===== src/rtl/axi_seq_msg_master.sv =====
// rtl/axi_seq_msg_master.sv - AXI-Lite master sequencer streaming boot/runtime byte messages to a UART TX slave
module axi_seq_msg_master #(
    parameter int           AW         = 32,
    parameter int           DW         = 32,
    parameter logic [31:0]  UART_BASE  = 32'h4000_0000,
    parameter logic [31:0]  TXDATA_OFS = 32'h0,
    parameter logic [31:0]  STATUS_OFS = 32'h4,
    parameter int           BUSY_BIT   = 0,
    parameter int           MSG_DEPTH  = 32,
    parameter int           PW         = $clog2(MSG_DEPTH),
    parameter bit           BOOT_EN    = 1'b1,
    parameter int           BOOT_LEN   = 6,
    parameter logic [127:0] BOOT_STR   = {80'h0, "HELLO\n"},
    parameter int           POLL_MAX   = 1024
) (
    input  logic              ACLK,
    input  logic              ARESET,
    input  logic              cfg_we,
    input  logic [PW-1:0]     cfg_addr,
    input  logic [7:0]        cfg_data,
    input  logic              start,
    input  logic [PW-1:0]     start_ptr,
    input  logic [PW:0]       start_len,
    output logic              busy,
    output logic              done,
    output logic              err,
    output logic [1:0]        err_code,
    output logic [PW:0]       sent_cnt,
    output logic [AW-1:0]     M_AWADDR,
    output logic              M_AWVALID,
    input  logic              M_AWREADY,
    output logic [DW-1:0]     M_WDATA,
    output logic [DW/8-1:0]   M_WSTRB,
    output logic              M_WVALID,
    input  logic              M_WREADY,
    input  logic [1:0]        M_BRESP,
    input  logic              M_BVALID,
    output logic              M_BREADY,
    output logic [AW-1:0]     M_ARADDR,
    output logic              M_ARVALID,
    input  logic              M_ARREADY,
    input  logic [DW-1:0]     M_RDATA,
    input  logic [1:0]        M_RRESP,
    input  logic              M_RVALID,
    output logic              M_RREADY
);
    localparam int IW  = (PW + 1 > 5) ? PW + 1 : 5;
    localparam int PCW = $clog2(POLL_MAX + 1);

    localparam logic [2:0] S_IDLE    = 3'd0;
    localparam logic [2:0] S_FETCH   = 3'd1;
    localparam logic [2:0] S_POLL_AR = 3'd2;
    localparam logic [2:0] S_POLL_R  = 3'd3;
    localparam logic [2:0] S_WR_AW_W = 3'd4;
    localparam logic [2:0] S_WR_B    = 3'd5;
    localparam logic [2:0] S_NEXT    = 3'd6;

    localparam logic [AW-1:0] STATUS_ADDR = AW'(UART_BASE + STATUS_OFS);
    localparam logic [AW-1:0] TX_ADDR     = AW'(UART_BASE + TXDATA_OFS);

    logic [2:0]     state;
    logic [7:0]     ram [MSG_DEPTH];
    logic [PW-1:0]  ptr_q;
    logic [IW-1:0]  idx_q;
    logic [IW-1:0]  len_q;
    logic [IW-1:0]  idx_inc;
    logic [PW-1:0]  ram_addr;
    logic           boot_pend;
    logic           boot_mode;
    logic [7:0]     byte_q;
    logic [7:0]     boot_byte;
    logic [PCW-1:0] poll_cnt;
    int             boot_sel;

    wire unused_rdata = ^M_RDATA;

    always_comb begin
        ram_addr = ptr_q + idx_q[PW-1:0];
        idx_inc  = idx_q + 1'b1;
        // First boot character lives in the MSBs of the used BOOT_LEN*8 bits
        boot_sel = BOOT_LEN - 1 - int'(idx_q[3:0]);
        if (boot_sel < 0) boot_sel = 0;
        boot_byte = BOOT_STR[boot_sel*8 +: 8];
    end

    always_ff @(posedge ACLK) begin
        if (cfg_we) ram[cfg_addr] <= cfg_data;
    end

    always_ff @(posedge ACLK or posedge ARESET) begin
        if (ARESET) begin
            state     <= S_IDLE;
            busy      <= 1'b0;
            done      <= 1'b0;
            err       <= 1'b0;
            err_code  <= 2'b00;
            sent_cnt  <= '0;
            ptr_q     <= '0;
            idx_q     <= '0;
            len_q     <= '0;
            boot_pend <= BOOT_EN;
            boot_mode <= 1'b0;
            byte_q    <= '0;
            poll_cnt  <= '0;
            M_AWADDR  <= '0;
            M_AWVALID <= 1'b0;
            M_WDATA   <= '0;
            M_WSTRB   <= '0;
            M_WVALID  <= 1'b0;
            M_BREADY  <= 1'b0;
            M_ARADDR  <= '0;
            M_ARVALID <= 1'b0;
            M_RREADY  <= 1'b0;
        end else begin
            done <= 1'b0;
            case (state)
                S_IDLE: begin
                    if (boot_pend) begin
                        boot_pend <= 1'b0;
                        boot_mode <= 1'b1;
                        ptr_q     <= '0;
                        idx_q     <= '0;
                        len_q     <= IW'(BOOT_LEN);
                        err       <= 1'b0;
                        err_code  <= 2'b00;
                        sent_cnt  <= '0;
                        busy      <= 1'b1;
                        state     <= S_FETCH;
                    end else if (start) begin
                        boot_mode <= 1'b0;
                        ptr_q     <= start_ptr;
                        idx_q     <= '0;
                        len_q     <= IW'(start_len);
                        err       <= 1'b0;
                        err_code  <= 2'b00;
                        sent_cnt  <= '0;
                        if (start_len == '0) begin
                            done <= 1'b1;
                        end else begin
                            busy  <= 1'b1;
                            state <= S_FETCH;
                        end
                    end
                end
                S_FETCH: begin
                    byte_q    <= boot_mode ? boot_byte : ram[ram_addr];
                    M_ARADDR  <= STATUS_ADDR;
                    M_ARVALID <= 1'b1;
                    state     <= S_POLL_AR;
                end
                S_POLL_AR: begin
                    if (M_ARREADY) begin
                        M_ARVALID <= 1'b0;
                        M_RREADY  <= 1'b1;
                        state     <= S_POLL_R;
                    end
                end
                S_POLL_R: begin
                    if (M_RVALID) begin
                        M_RREADY <= 1'b0;
                        if (M_RRESP != 2'b00) begin
                            err       <= 1'b1;
                            err_code  <= 2'b10;
                            busy      <= 1'b0;
                            boot_mode <= 1'b0;
                            poll_cnt  <= '0;
                            state     <= S_IDLE;
                        end else if (M_RDATA[BUSY_BIT]) begin
                            if (poll_cnt == PCW'(POLL_MAX - 1)) begin
                                err       <= 1'b1;
                                err_code  <= 2'b01;
                                busy      <= 1'b0;
                                boot_mode <= 1'b0;
                                poll_cnt  <= '0;
                                state     <= S_IDLE;
                            end else begin
                                poll_cnt  <= poll_cnt + 1'b1;
                                M_ARVALID <= 1'b1;
                                state     <= S_POLL_AR;
                            end
                        end else begin
                            poll_cnt  <= '0;
                            M_AWADDR  <= TX_ADDR;
                            M_AWVALID <= 1'b1;
                            M_WDATA   <= DW'(byte_q);
                            M_WSTRB   <= (DW/8)'(1);
                            M_WVALID  <= 1'b1;
                            state     <= S_WR_AW_W;
                        end
                    end
                end
                S_WR_AW_W: begin
                    // AW and W retire independently; move on once neither is still pending
                    if (M_AWREADY) M_AWVALID <= 1'b0;
                    if (M_WREADY)  M_WVALID  <= 1'b0;
                    if ((!M_AWVALID || M_AWREADY) && (!M_WVALID || M_WREADY)) begin
                        M_BREADY <= 1'b1;
                        state    <= S_WR_B;
                    end
                end
                S_WR_B: begin
                    if (M_BVALID) begin
                        M_BREADY <= 1'b0;
                        if (M_BRESP != 2'b00) begin
                            err       <= 1'b1;
                            err_code  <= 2'b11;
                            busy      <= 1'b0;
                            boot_mode <= 1'b0;
                            state     <= S_IDLE;
                        end else begin
                            sent_cnt <= sent_cnt + 1'b1;
                            state    <= S_NEXT;
                        end
                    end
                end
                S_NEXT: begin
                    idx_q <= idx_inc;
                    if (idx_inc == len_q) begin
                        done      <= 1'b1;
                        busy      <= 1'b0;
                        boot_mode <= 1'b0;
                        state     <= S_IDLE;
                    end else begin
                        state <= S_FETCH;
                    end
                end
                default: state <= S_IDLE;
            endcase
        end
    end
endmodule


===== config.mk =====
export PLATFORM = asap7
export DESIGN_NAME = axi_seq_msg_master
export DESIGN_NICKNAME = d
export VERILOG_FILES = /design/src/rtl/axi_seq_msg_master.sv
export SDC_FILE = /design/constraint.sdc
export NUM_CORES = 1
export LEC_CHECK = 0
export BUFFER_PORTS_ARGS = -buffer_cell BUFx2_ASAP7_75t_R
export CAP_MARGIN = 0
export CORE_MARGIN = 0.5
export CORE_UTILIZATION = 38
export CORNER = BC
export CTS_BUF_LIST = BUFx16f_ASAP7_75t_R
export CTS_CLUSTER_SIZE = 20
export DETAILED_ROUTE_END_ITERATION = 8
export GPL_TIMING_DRIVEN = 0
export PLACE_DENSITY_LB_ADDON = 0.12
export SLEW_MARGIN = 20
export SYNTH_ARGS = -nofsm -noshare
export SYNTH_HDL_FRONTEND = slang
export SYNTH_SLANG_ARGS = --single-unit

===== constraint.sdc =====
# times in ps, capacitances in fF
create_clock -name ACLK -period 435 [get_ports ACLK]
set_input_delay 87 -clock ACLK [delete_from_list [all_inputs] [get_ports ACLK]]
set_output_delay 87 -clock ACLK [all_outputs]
set_load 3 [all_outputs]

==> flow_metrics.tcl, run 1 <==
set metrics [dict create \
    critPathTopFamily "simple AND/OR/NAND/NOR gates" \
    cp_common_cell "FAx1" \
    p_leak_nw 157 \
    worst-r2r-cell-count 11 \
    cts_made_buffers 20 \
    io_buffer_count 65 \
    cts_sinks 323 \
    cpPeakStageDelay_ps 67 \
    pin_count 185 \
    dp.cells 2177 \
    syn_area_um2 232 \
    synth_xor_xnor_area_share_pct 1.40 \
    fill_cells 3038 \
    cts_tree "built" \
    syn_to_final_growth_pct 10.7 \
    worstSetupPathDepth 11 \
    worst_setup_path_start_kind "flip-flop" \
    synth_top_area_share_pct 32.1 \
    synthArstFlopShare_pct 20.7 \
    cp_cell_sequence "BUFx3, OR2x2, FAx1, INVx1, FAx1, FAx1, INVx1, NAND2x1, AO21x1, AND4x1, AOI21x1" \
    pwr-share-comb_pct 51.9 \
    worstSetupPathType "flip-flop to flip-flop" \
    peakVddDrop_uv 7130 \
    dp_hpwl_um 4420 \
    yosys.area_share.simple_pct 25.6 \
    seqPwrFrac_pct 32.2 \
    status "complete, no violations" \
    rsz0062_at_grt "false" \
    drt_iter0_drc 303 \
    fin_nets 2089 \
    synth_warnings 1 \
    fin_skew_ps 7.73 \
    clk_latency_ps 61 \
    yosys-top-cells-area "DFFHQNx1, DFFASRHQNx1, NAND2x1" \
    slew_headroom_pct 75.9 \
    wl_m4_um 364 \
    cp.arrival_ps 451 \
    synth_cell_types 42 \
    ys_seq_area_share_pct 43.1 \
    period_share_pct 91.6 \
    synth_common_cells "NAND2x1, DFFHQNx1, AND2x2" \
    htree_levels 1 \
    synth_comb_area_leader "simple AND/OR/NAND/NOR gates" \
    slew_violations 0 \
    remaining_drc_errors 0 \
    wl_m3_um 2940 \
    fp-row-count 91 \
    wl_per_cell_um 2.65 \
    synthCells 1775 \
    tightest_slew_ps 77.1 \
    drtPass1Iterations 4 \
    maxCapViolCount 0 \
    core_um2 606 \
    synth_compound_area_share_pct 21.8 \
    synth_ff_type "DFFHQNx1" \
    layout_min_cycle_time_ps 399 \
    top_layer "M5" \
    cellPowerDensity_nw_per_um2 21100 \
    vias 16271 \
    fmax_ghz 2.51 \
    synth.ff_latch_count 323 \
    drt_wl_total_um 5860 \
    final_cells 2208 \
    grt_overflow 0 \
    initial_core_util_pct 38.3 \
    hp-class "input pin to async pin" \
    synth.avg_cell_area_um2 0.131 \
    die_w_um 25.7 \
    worstReg2RegStart "idx_q[0]" \
    grt_pass1_wl_um 8560 \
    drive_gt1_share_pct 38.6 \
    die_h_um 25.7 \
    cp.required_ps 488 \
    postCtsSetupBuffers 0 \
    hold_violations 0 \
    clk_pin_slew_ps 17 \
    final-setup-viol-count 0 \
    grt_usage_pct 10.4 \
    end_kind "flip-flop" \
    grt_pass1_vias 14501 \
    cts_hold_buffers 0 \
    ant_nets 0 \
    postCtsResizedCells 0 \
    setup_tns_ps 0 \
    crit_fanout 10 \
    vias_per_cell 7.37 \
    grt_max_degree 33 \
    routedLengthm2_um 2440 \
    clockBufferDepth 3 \
    power.switching_mw 2.05 \
    gp_congestion 0.575 \
    ctsRootBufferMaster "BUFx16f" \
    worstSetupStartpoint "idx_q[0]" \
    post-synth-top-area-cell "DFFHQNx1" \
    path_buf_inv 3 \
    die_area_um2 662 \
    critPathSlowestCell "FAx1" \
    synthAdderAreaFrac_pct 0.264 \
    internal-power_mw 3.37 \
    pwr-share-clk_pct 15.8 \
    swShare_pct 37.8 \
    diodes 0 \
    yosysMostFrequentCell "NAND2x1" \
]
[worst register-to-register path: stages (launching register included)]
cell         delay, ps
DFFASRHQNx1         58
BUFx3               29
OR2x2               21
FAx1                15
INVx1               12
FAx1                22
FAx1                67
INVx1               43
NAND2x1             52
AO21x1              27
AND4x1              34
AOI21x1             12
[layout make-up]
type / count / area [µm²] / share of cell area [%]
plain buffers: 205 / 15.3 / 5.96
clock buffers: 21 / 6.74 / 2.62
clock inverters: 10 / 0.773 / 0.300
inverters: 67 / 2.97 / 1.16
multi-input cells: 1178 / 114 / 44.3
flip-flops and latches: 323 / 100 / 38.9
well taps: 182 / 5.31 / 2.06
tie cells: 155 / 6.78 / 2.64
repair buffers: 67 / 5.38 / 2.09
[cells by family (layout without fill, tap and decap cells)]
family,count (synthesis),count (layout)
flops,323,323
simple gates,672,672
compound gates,483,483
other cells,2,155
buf+inv,272,370
fa+ha+maj,3,3
xor+xnor,20,20
[layer usage]
layer | vias up | global-route usage [%]
M4 | 123 | 1.61
M3 | 775 | 22.1
M1 | 6168 | -
M2 | 9205 | 25.1
M5 | 0 | 1.53
M6 | 0 | 0
M7 | - | 0
[state kept, by name, summed over array words and instances (netlist names), 2 cells and up]
register,cells
M_WDATA,8
byte_q,8
err_code,2
idx_q,6
len_q,6
poll_cnt,11
ptr_q,5
ram,256
sent_cnt,6
state,3
[placed cells by master (no fill, tap or decap), drive strengths merged, types with 12 or more instances in the layout]
master,n
OA21,189
AND3,35
OR3,32
OR2,17
OAI21,14
TIEHI,67
AND2,192
DFFHQN,256
AOI21,15
XNOR2,14
DFFASRHQN,67
OA33,34
AO33,12
NAND2,263
BUF,293
NOR2,109
INV,76
OA211,19
TIELO,88
AO21,174
[path summary, 6_finish.rpt]
kind	to	slack, ps
setup / recovery	byte_q[6]	36
hold / removal	poll_cnt[2]	29
setup reg to reg	byte_q[6]	36
hold reg to reg	M_WSTRB[0]	39
max in group asynchronous	boot_pend	334
min in group ACLK	M_WSTRB[0]	39
[power by group through the flow]
stage | clock network (mW) | logic, mW | registers [mW]
global route | 0.899 | 2.91 | 1.76
finish | 0.859 | 2.81 | 1.74
detailed placement | 0 | 2.79 | 1.78
CTS | 0.870 | 2.80 | 1.75
global placement | 0 | 2.79 | 1.78
floorplan | 0 | 2.31 | 1.75
[stage by stage]
| step | cell area (µm²) | utilization [%] | setup slack [ps] | total power, mW | hold slack, ps |
|---|---|---|---|---|---|
| 6_report | 257 | 42.4 | 36.4 | 5.42 | 28.7 |
| 5_1_grt | 257 | 42.4 | 21.5 | 5.57 | 27.4 |
| 4_1_cts | 257 | 42.4 | 38.0 | 5.42 | 26.3 |
| 3_5_place_dp | 250 | 41.2 | 40.2 | 4.57 | 40.0 |
| 3_3_place_gp | 249 | 41.1 | 41.3 | 4.57 | 39.5 |
| 2_1_floorplan | 239 | - | 108 | 4.06 | 36.0 |
(Power assumes the default switching activity.)
==> inputs of run 2 (changes only) <==
--- a/config.mk
+++ b/config.mk
@@ -8,7 +8,7 @@
 export BUFFER_PORTS_ARGS = -buffer_cell BUFx2_ASAP7_75t_R
 export CAP_MARGIN = 0
 export CORE_MARGIN = 0.5
-export CORE_UTILIZATION = 38
+export CORE_UTILIZATION = 33
 export CORNER = BC
 export CTS_BUF_LIST = BUFx16f_ASAP7_75t_R
 export CTS_CLUSTER_SIZE = 20
==> flow_metrics.tcl, run 2 (synthesized netlist as in run 1, its figures left out) <==
set metrics [dict create \
    status "complete, no violations" \
    setup_slack_ps 29.2 \
    cts_hold_buffers 0 \
    power.switching_mw 2.06 \
    fmax_ghz 2.46 \
    largest_reg_flops 256 \
    diodes 0 \
    vias 16149 \
    initial_core_util_pct 33.2 \
    wl_m3_um 3020 \
    gp_congestion 0.552 \
    grt_overflow 0 \
    fin_nets 2089 \
    wl_m4_um 365 \
    grt_usage_pct 9.42 \
    die_w_um 27.5 \
    cts_tree "built" \
    power_mw 5.43 \
    drtPass1Iterations 4 \
    mostFrequentLayoutCell "NAND2x1" \
    place_ws_ps 30.7 \
    die_area_um2 758 \
    slew_violations 0 \
    dp_hpwl_um 4590 \
    top_regs "ram x256, poll_cnt x11" \
    grt_pass1_wl_um 8790 \
    p_leak_nw 157 \
    worstSetupPathType "flip-flop to flip-flop" \
    drt_wl_total_um 6050 \
    cp_cell_sequence "BUFx3, OR2x2, FAx1, INVx1, FAx1, FAx1, INVx1, NAND2x1, AO21x1, AND4x1, AOI221x1" \
    syn_to_final_growth_pct 11.5 \
    maxCapViolCount 0 \
    cp_common_cell "FAx1" \
    pin_count 185 \
    period_share_pct 93.3 \
    internal-power_mw 3.37 \
    postCtsSetupBuffers 0 \
    drt_iter0_drc 272 \
    routedLengthm2_um 2530 \
    cellPowerDensity_nw_per_um2 20900 \
    tightest_slew_ps 78.4 \
    cp.arrival_ps 455 \
    worst_setup_path_start_kind "flip-flop" \
    seqPwrFrac_pct 32.1 \
    swShare_pct 37.9 \
    core_um2 700 \
    hold_violations 0 \
    cts_made_buffers 20 \
    ant_nets 0 \
    clk_latency_ps 62 \
    fin_area_um2 259 \
    critPathSlowestCell "FAx1" \
    ctsRootBufferMaster "BUFx16f" \
    whs_ps 35.2 \
    fin_skew_ps 9.08 \
    setup_tns_ps 0 \
    final_cell_mix "NAND2x1, DFFHQNx1, BUFx2" \
    remaining_drc_errors 0 \
    crit_fanout 10 \
    final_cells 2271 \
    fp-row-count 98 \
    pwr-share-comb_pct 52.0 \
    htree_levels 1 \
    layout_min_cycle_time_ps 406 \
    hp-class "input pin to async pin" \
    clockBufferDepth 3 \
    drive_gt1_share_pct 38.6 \
    grt_max_degree 33 \
    place_area_um2 252 \
    wl_per_cell_um 2.66 \
    clk_pin_slew_ps 15 \
    end_kind "flip-flop" \
    peakVddDrop_uv 5210 \
    cpPeakStageDelay_ps 69 \
    rsz0062_at_grt "false" \
    grt_pass1_vias 14576 \
    dp.cells 2241 \
    fill_cells 3532 \
    slew_headroom_pct 75.5 \
    fin_util_pct 37.0 \
    cts_sinks 323 \
    final-setup-viol-count 0 \
    pwr-share-clk_pct 15.9 \
    vias_per_cell 7.11 \
    cp.required_ps 484 \
    postCtsResizedCells 0 \
    die_h_um 27.5 \
    largest_register "ram" \
    io_buffer_count 65 \
]
[run 2: cell count changes in the layout (fill, tap and decap cells not counted)]
cell and delta:
CKINVDCx6p67 -1, CKINVDCx10 +1, INVx2 -1
[run 2: per-layer routing]
metal	GRT usage, %	part of all wire [%]	up-vias
M2	22.7	42	9199
M5	1.36	2.0	0
M4	1.65	6.0	108
M3	19.9	50	677
M6	0	0	0
M7	0	0	-
M1	-	-	6165
[run 2: worst paths after layout]
path                            startpoint     endpoint  slack [ps]  depth (start not counted)
worst max-delay path              idx_q[0]    byte_q[1]          29                         11
min in group ACLK               M_WSTRB[0]   M_WSTRB[0]          38                          1
max in group asynchronous           ARESET    boot_pend         328                          3
worst min register to register  M_WSTRB[0]   M_WSTRB[0]          38                          1
worst max register to register    idx_q[0]    byte_q[1]          29                         11
worst min-delay path                ARESET  poll_cnt[1]          35                          2
[run 2: worst max-delay path, delay by kind of cell, from the launching register on]
kind | cells | cell delay [ps]
adder cells (fa/ha/maj) | 3 | 106
AND/OR/NAND/NOR | 3 | 101
buffers and inverters | 3 | 85
flip-flops | 1 | 58
AO/OA/AOI/OAI | 2 | 36
[run 2: power by group through the flow]
stage               Sequential (mW)  Clock, mW  Combinational (mW)
finish                         1.74      0.862                2.82
detailed placement             1.78          0                2.82
CTS                            1.75      0.873                2.83
global placement               1.78          0                2.81
global route                   1.76      0.904                2.93
floorplan                      1.75          0                2.31
[run 2: cell type report]
| class | count | area [µm²] | share of cell area (%) |
|---|---|---|---|
| buffer | 205 | 15.3 | 5.91 |
| clock buffer | 21 | 6.74 | 2.60 |
| clock inverter | 9 | 0.714 | 0.276 |
| inverter | 67 | 2.97 | 1.15 |
| multi-input combinational | 1178 | 114 | 44.0 |
| sequential | 323 | 100 | 38.6 |
| tap | 246 | 7.17 | 2.77 |
| tie | 155 | 6.78 | 2.62 |
| timing repair buffer | 67 | 5.38 | 2.08 |
==> inputs of run 3 (changes only) <==
--- a/config.mk
+++ b/config.mk
@@ -15,6 +15,7 @@
 export DETAILED_ROUTE_END_ITERATION = 8
 export GPL_TIMING_DRIVEN = 0
 export PLACE_DENSITY_LB_ADDON = 0.12
+export RECOVER_POWER = 50
 export SLEW_MARGIN = 20
 export SYNTH_ARGS = -nofsm -noshare
 export SYNTH_HDL_FRONTEND = slang
==> flow_metrics.tcl, run 3 (synthesized netlist as in run 1, its figures left out) <==
set metrics [dict create \
    status "complete, no violations" \
    clockBufferDepth 3 \
    place_area_um2 252 \
    syn_to_final_growth_pct 11.3 \
    pin_count 185 \
    drt_wl_total_um 6050 \
    grt_overflow 0 \
    postCtsResizedCells 0 \
    ant_nets 0 \
    die_w_um 27.5 \
    core_um2 700 \
    worstReg2RegStart "idx_q[0]" \
    maxCapViolCount 0 \
    end_kind "flip-flop" \
    ctsRootBufferMaster "BUFx16f" \
    cts_sinks 323 \
    final-setup-viol-count 0 \
    crit_fanout 10 \
    power.switching_mw 2.06 \
    diodes 0 \
    cts_tree "built" \
    worst-r2r-cell-count 11 \
    worstSetupStartpoint "idx_q[0]" \
    drive_gt1_share_pct 38.5 \
    rr_endpoint "byte_q[1]" \
    slew_headroom_pct 62.8 \
    largest_register "ram" \
    grt_max_degree 33 \
    fin_area_um2 259 \
    pwr-share-comb_pct 52.0 \
    grt_usage_pct 9.42 \
    clk_latency_ps 62 \
    cp_common_cell "FAx1" \
    layout_min_cycle_time_ps 406 \
    grt_pass1_wl_um 8790 \
    initial_core_util_pct 33.2 \
    swShare_pct 37.9 \
    r2r_slack_ps 29 \
    mostFrequentLayoutCell "NAND2x1" \
    final_cell_mix "NAND2x1, BUFx2, DFFHQNx1" \
    pwr-share-clk_pct 15.9 \
    worst_setup_path_start_kind "flip-flop" \
    hp-class "flip-flop to flip-flop" \
    peakVddDrop_uv 5210 \
    slew_violations 0 \
    critPathSlowestCell "FAx1" \
    setup_tns_ps 0 \
    fin_nets 2089 \
    drt_iter0_drc 298 \
    postCtsSetupBuffers 0 \
    wl_per_cell_um 2.66 \
    cpPeakStageDelay_ps 69 \
    die_h_um 27.5 \
    cp.required_ps 484 \
    hold_violations 0 \
    drtPass1Iterations 4 \
    worstSetupPathType "flip-flop to flip-flop" \
    period_share_pct 93.3 \
    die_area_um2 758 \
    fp-row-count 98 \
    internal-power_mw 3.37 \
    fin_skew_ps 9.23 \
    cellPowerDensity_nw_per_um2 21000 \
    remaining_drc_errors 0 \
    tightest_slew_ps 119 \
    largest_reg_flops 256 \
    p_leak_nw 156 \
    vias 16175 \
    cts_made_buffers 20 \
    grt_pass1_vias 14576 \
    cp.arrival_ps 455 \
    clk_pin_slew_ps 14 \
    seqPwrFrac_pct 32.1 \
    cp-endpoint "byte_q[1]" \
    whs_ps 37.7 \
    rsz0062_at_grt "false" \
    top_regs "ram x256, poll_cnt x11" \
    htree_levels 1 \
    gp_congestion 0.552 \
    dp_hpwl_um 4590 \
    cp_cell_sequence "BUFx3, OR2x2, FAx1, INVx1, FAx1, FAx1, INVx1, NAND2x1, AO21x1, AND4x1, AOI221x1" \
    cts_hold_buffers 0 \
    io_buffer_count 65 \
    vias_per_cell 7.12 \
    fmax_ghz 2.46 \
]
## run 3: through the flow
stage          power [mW]  cells  setup WS [ps]  utilization, %
3_5_place_dp         4.59   2241           30.7            35.9
3_3_place_gp         4.59   2239           33.1            35.8
2_1_floorplan        4.06   1928            108               -
5_1_grt              5.59   2271           9.14            36.9
4_1_cts              5.45   2271           23.9            37.0
6_report             5.43   2271           28.9            36.9
## run 3: per-layer routing
| layer | wire (µm) | part of all wire (%) | up-vias | track usage [%] |
|---|---|---|---|---|
| M7 | 0 | 0 | - | 0 |
| M6 | 0 | 0 | 0 | 0 |
| M5 | 121 | 2.0 | 0 | 1.36 |
| M4 | 366 | 6.0 | 105 | 1.65 |
| M3 | 3020 | 50 | 674 | 19.9 |
| M2 | 2540 | 42 | 9231 | 22.7 |
| M1 | - | - | 6165 | - |
## run 3: area by class of cell
class	count	area [µm²]
sequential	323	100
fill	3535	442
clock inverter	9	0.714
buffer	205	15.3
tap	246	7.17
inverter	67	2.96
clock buffer	21	6.74
multi-input combinational	1178	114
timing repair buffer	67	4.88
tie	155	6.78
## run 3: worst min-delay path by stage
stage / from / end / slack [ps] / depth (start not counted)
after floorplan: M_ARADDR[2] / M_ARADDR[2] / 36 / 1
after global placement: M_WSTRB[0] / M_WSTRB[0] / 38 / 1
after detailed placement: M_WSTRB[0] / M_WSTRB[0] / 38 / 1
after CTS: ARESET / poll_cnt[1] / 32 / 2
after global routing: ARESET / poll_cnt[1] / 38 / 2
final: M_WSTRB[0] / M_WSTRB[0] / 38 / 1
## run 3: power by group through the flow
stage / registers [mW] / clock network, mW / logic [mW]
6_report: 1.74 / 0.863 / 2.82
3_5_place_dp: 1.78 / 0 / 2.82
2_1_floorplan: 1.75 / 0 / 2.31
4_1_cts: 1.75 / 0.873 / 2.83
5_1_grt: 1.76 / 0.904 / 2.93
3_3_place_gp: 1.78 / 0 / 2.81
## run 3: worst max-delay path: cells and delay by family (launching register included)
| kind | cells | cell delay, ps |
|---|---|---|
| adder cells (fa/ha/maj) | 3 | 106 |
| buffers and inverters | 3 | 85 |
| AO/OA/AOI/OAI | 2 | 36 |
| flip-flops | 1 | 58 |
| AND/OR/NAND/NOR | 3 | 101 |
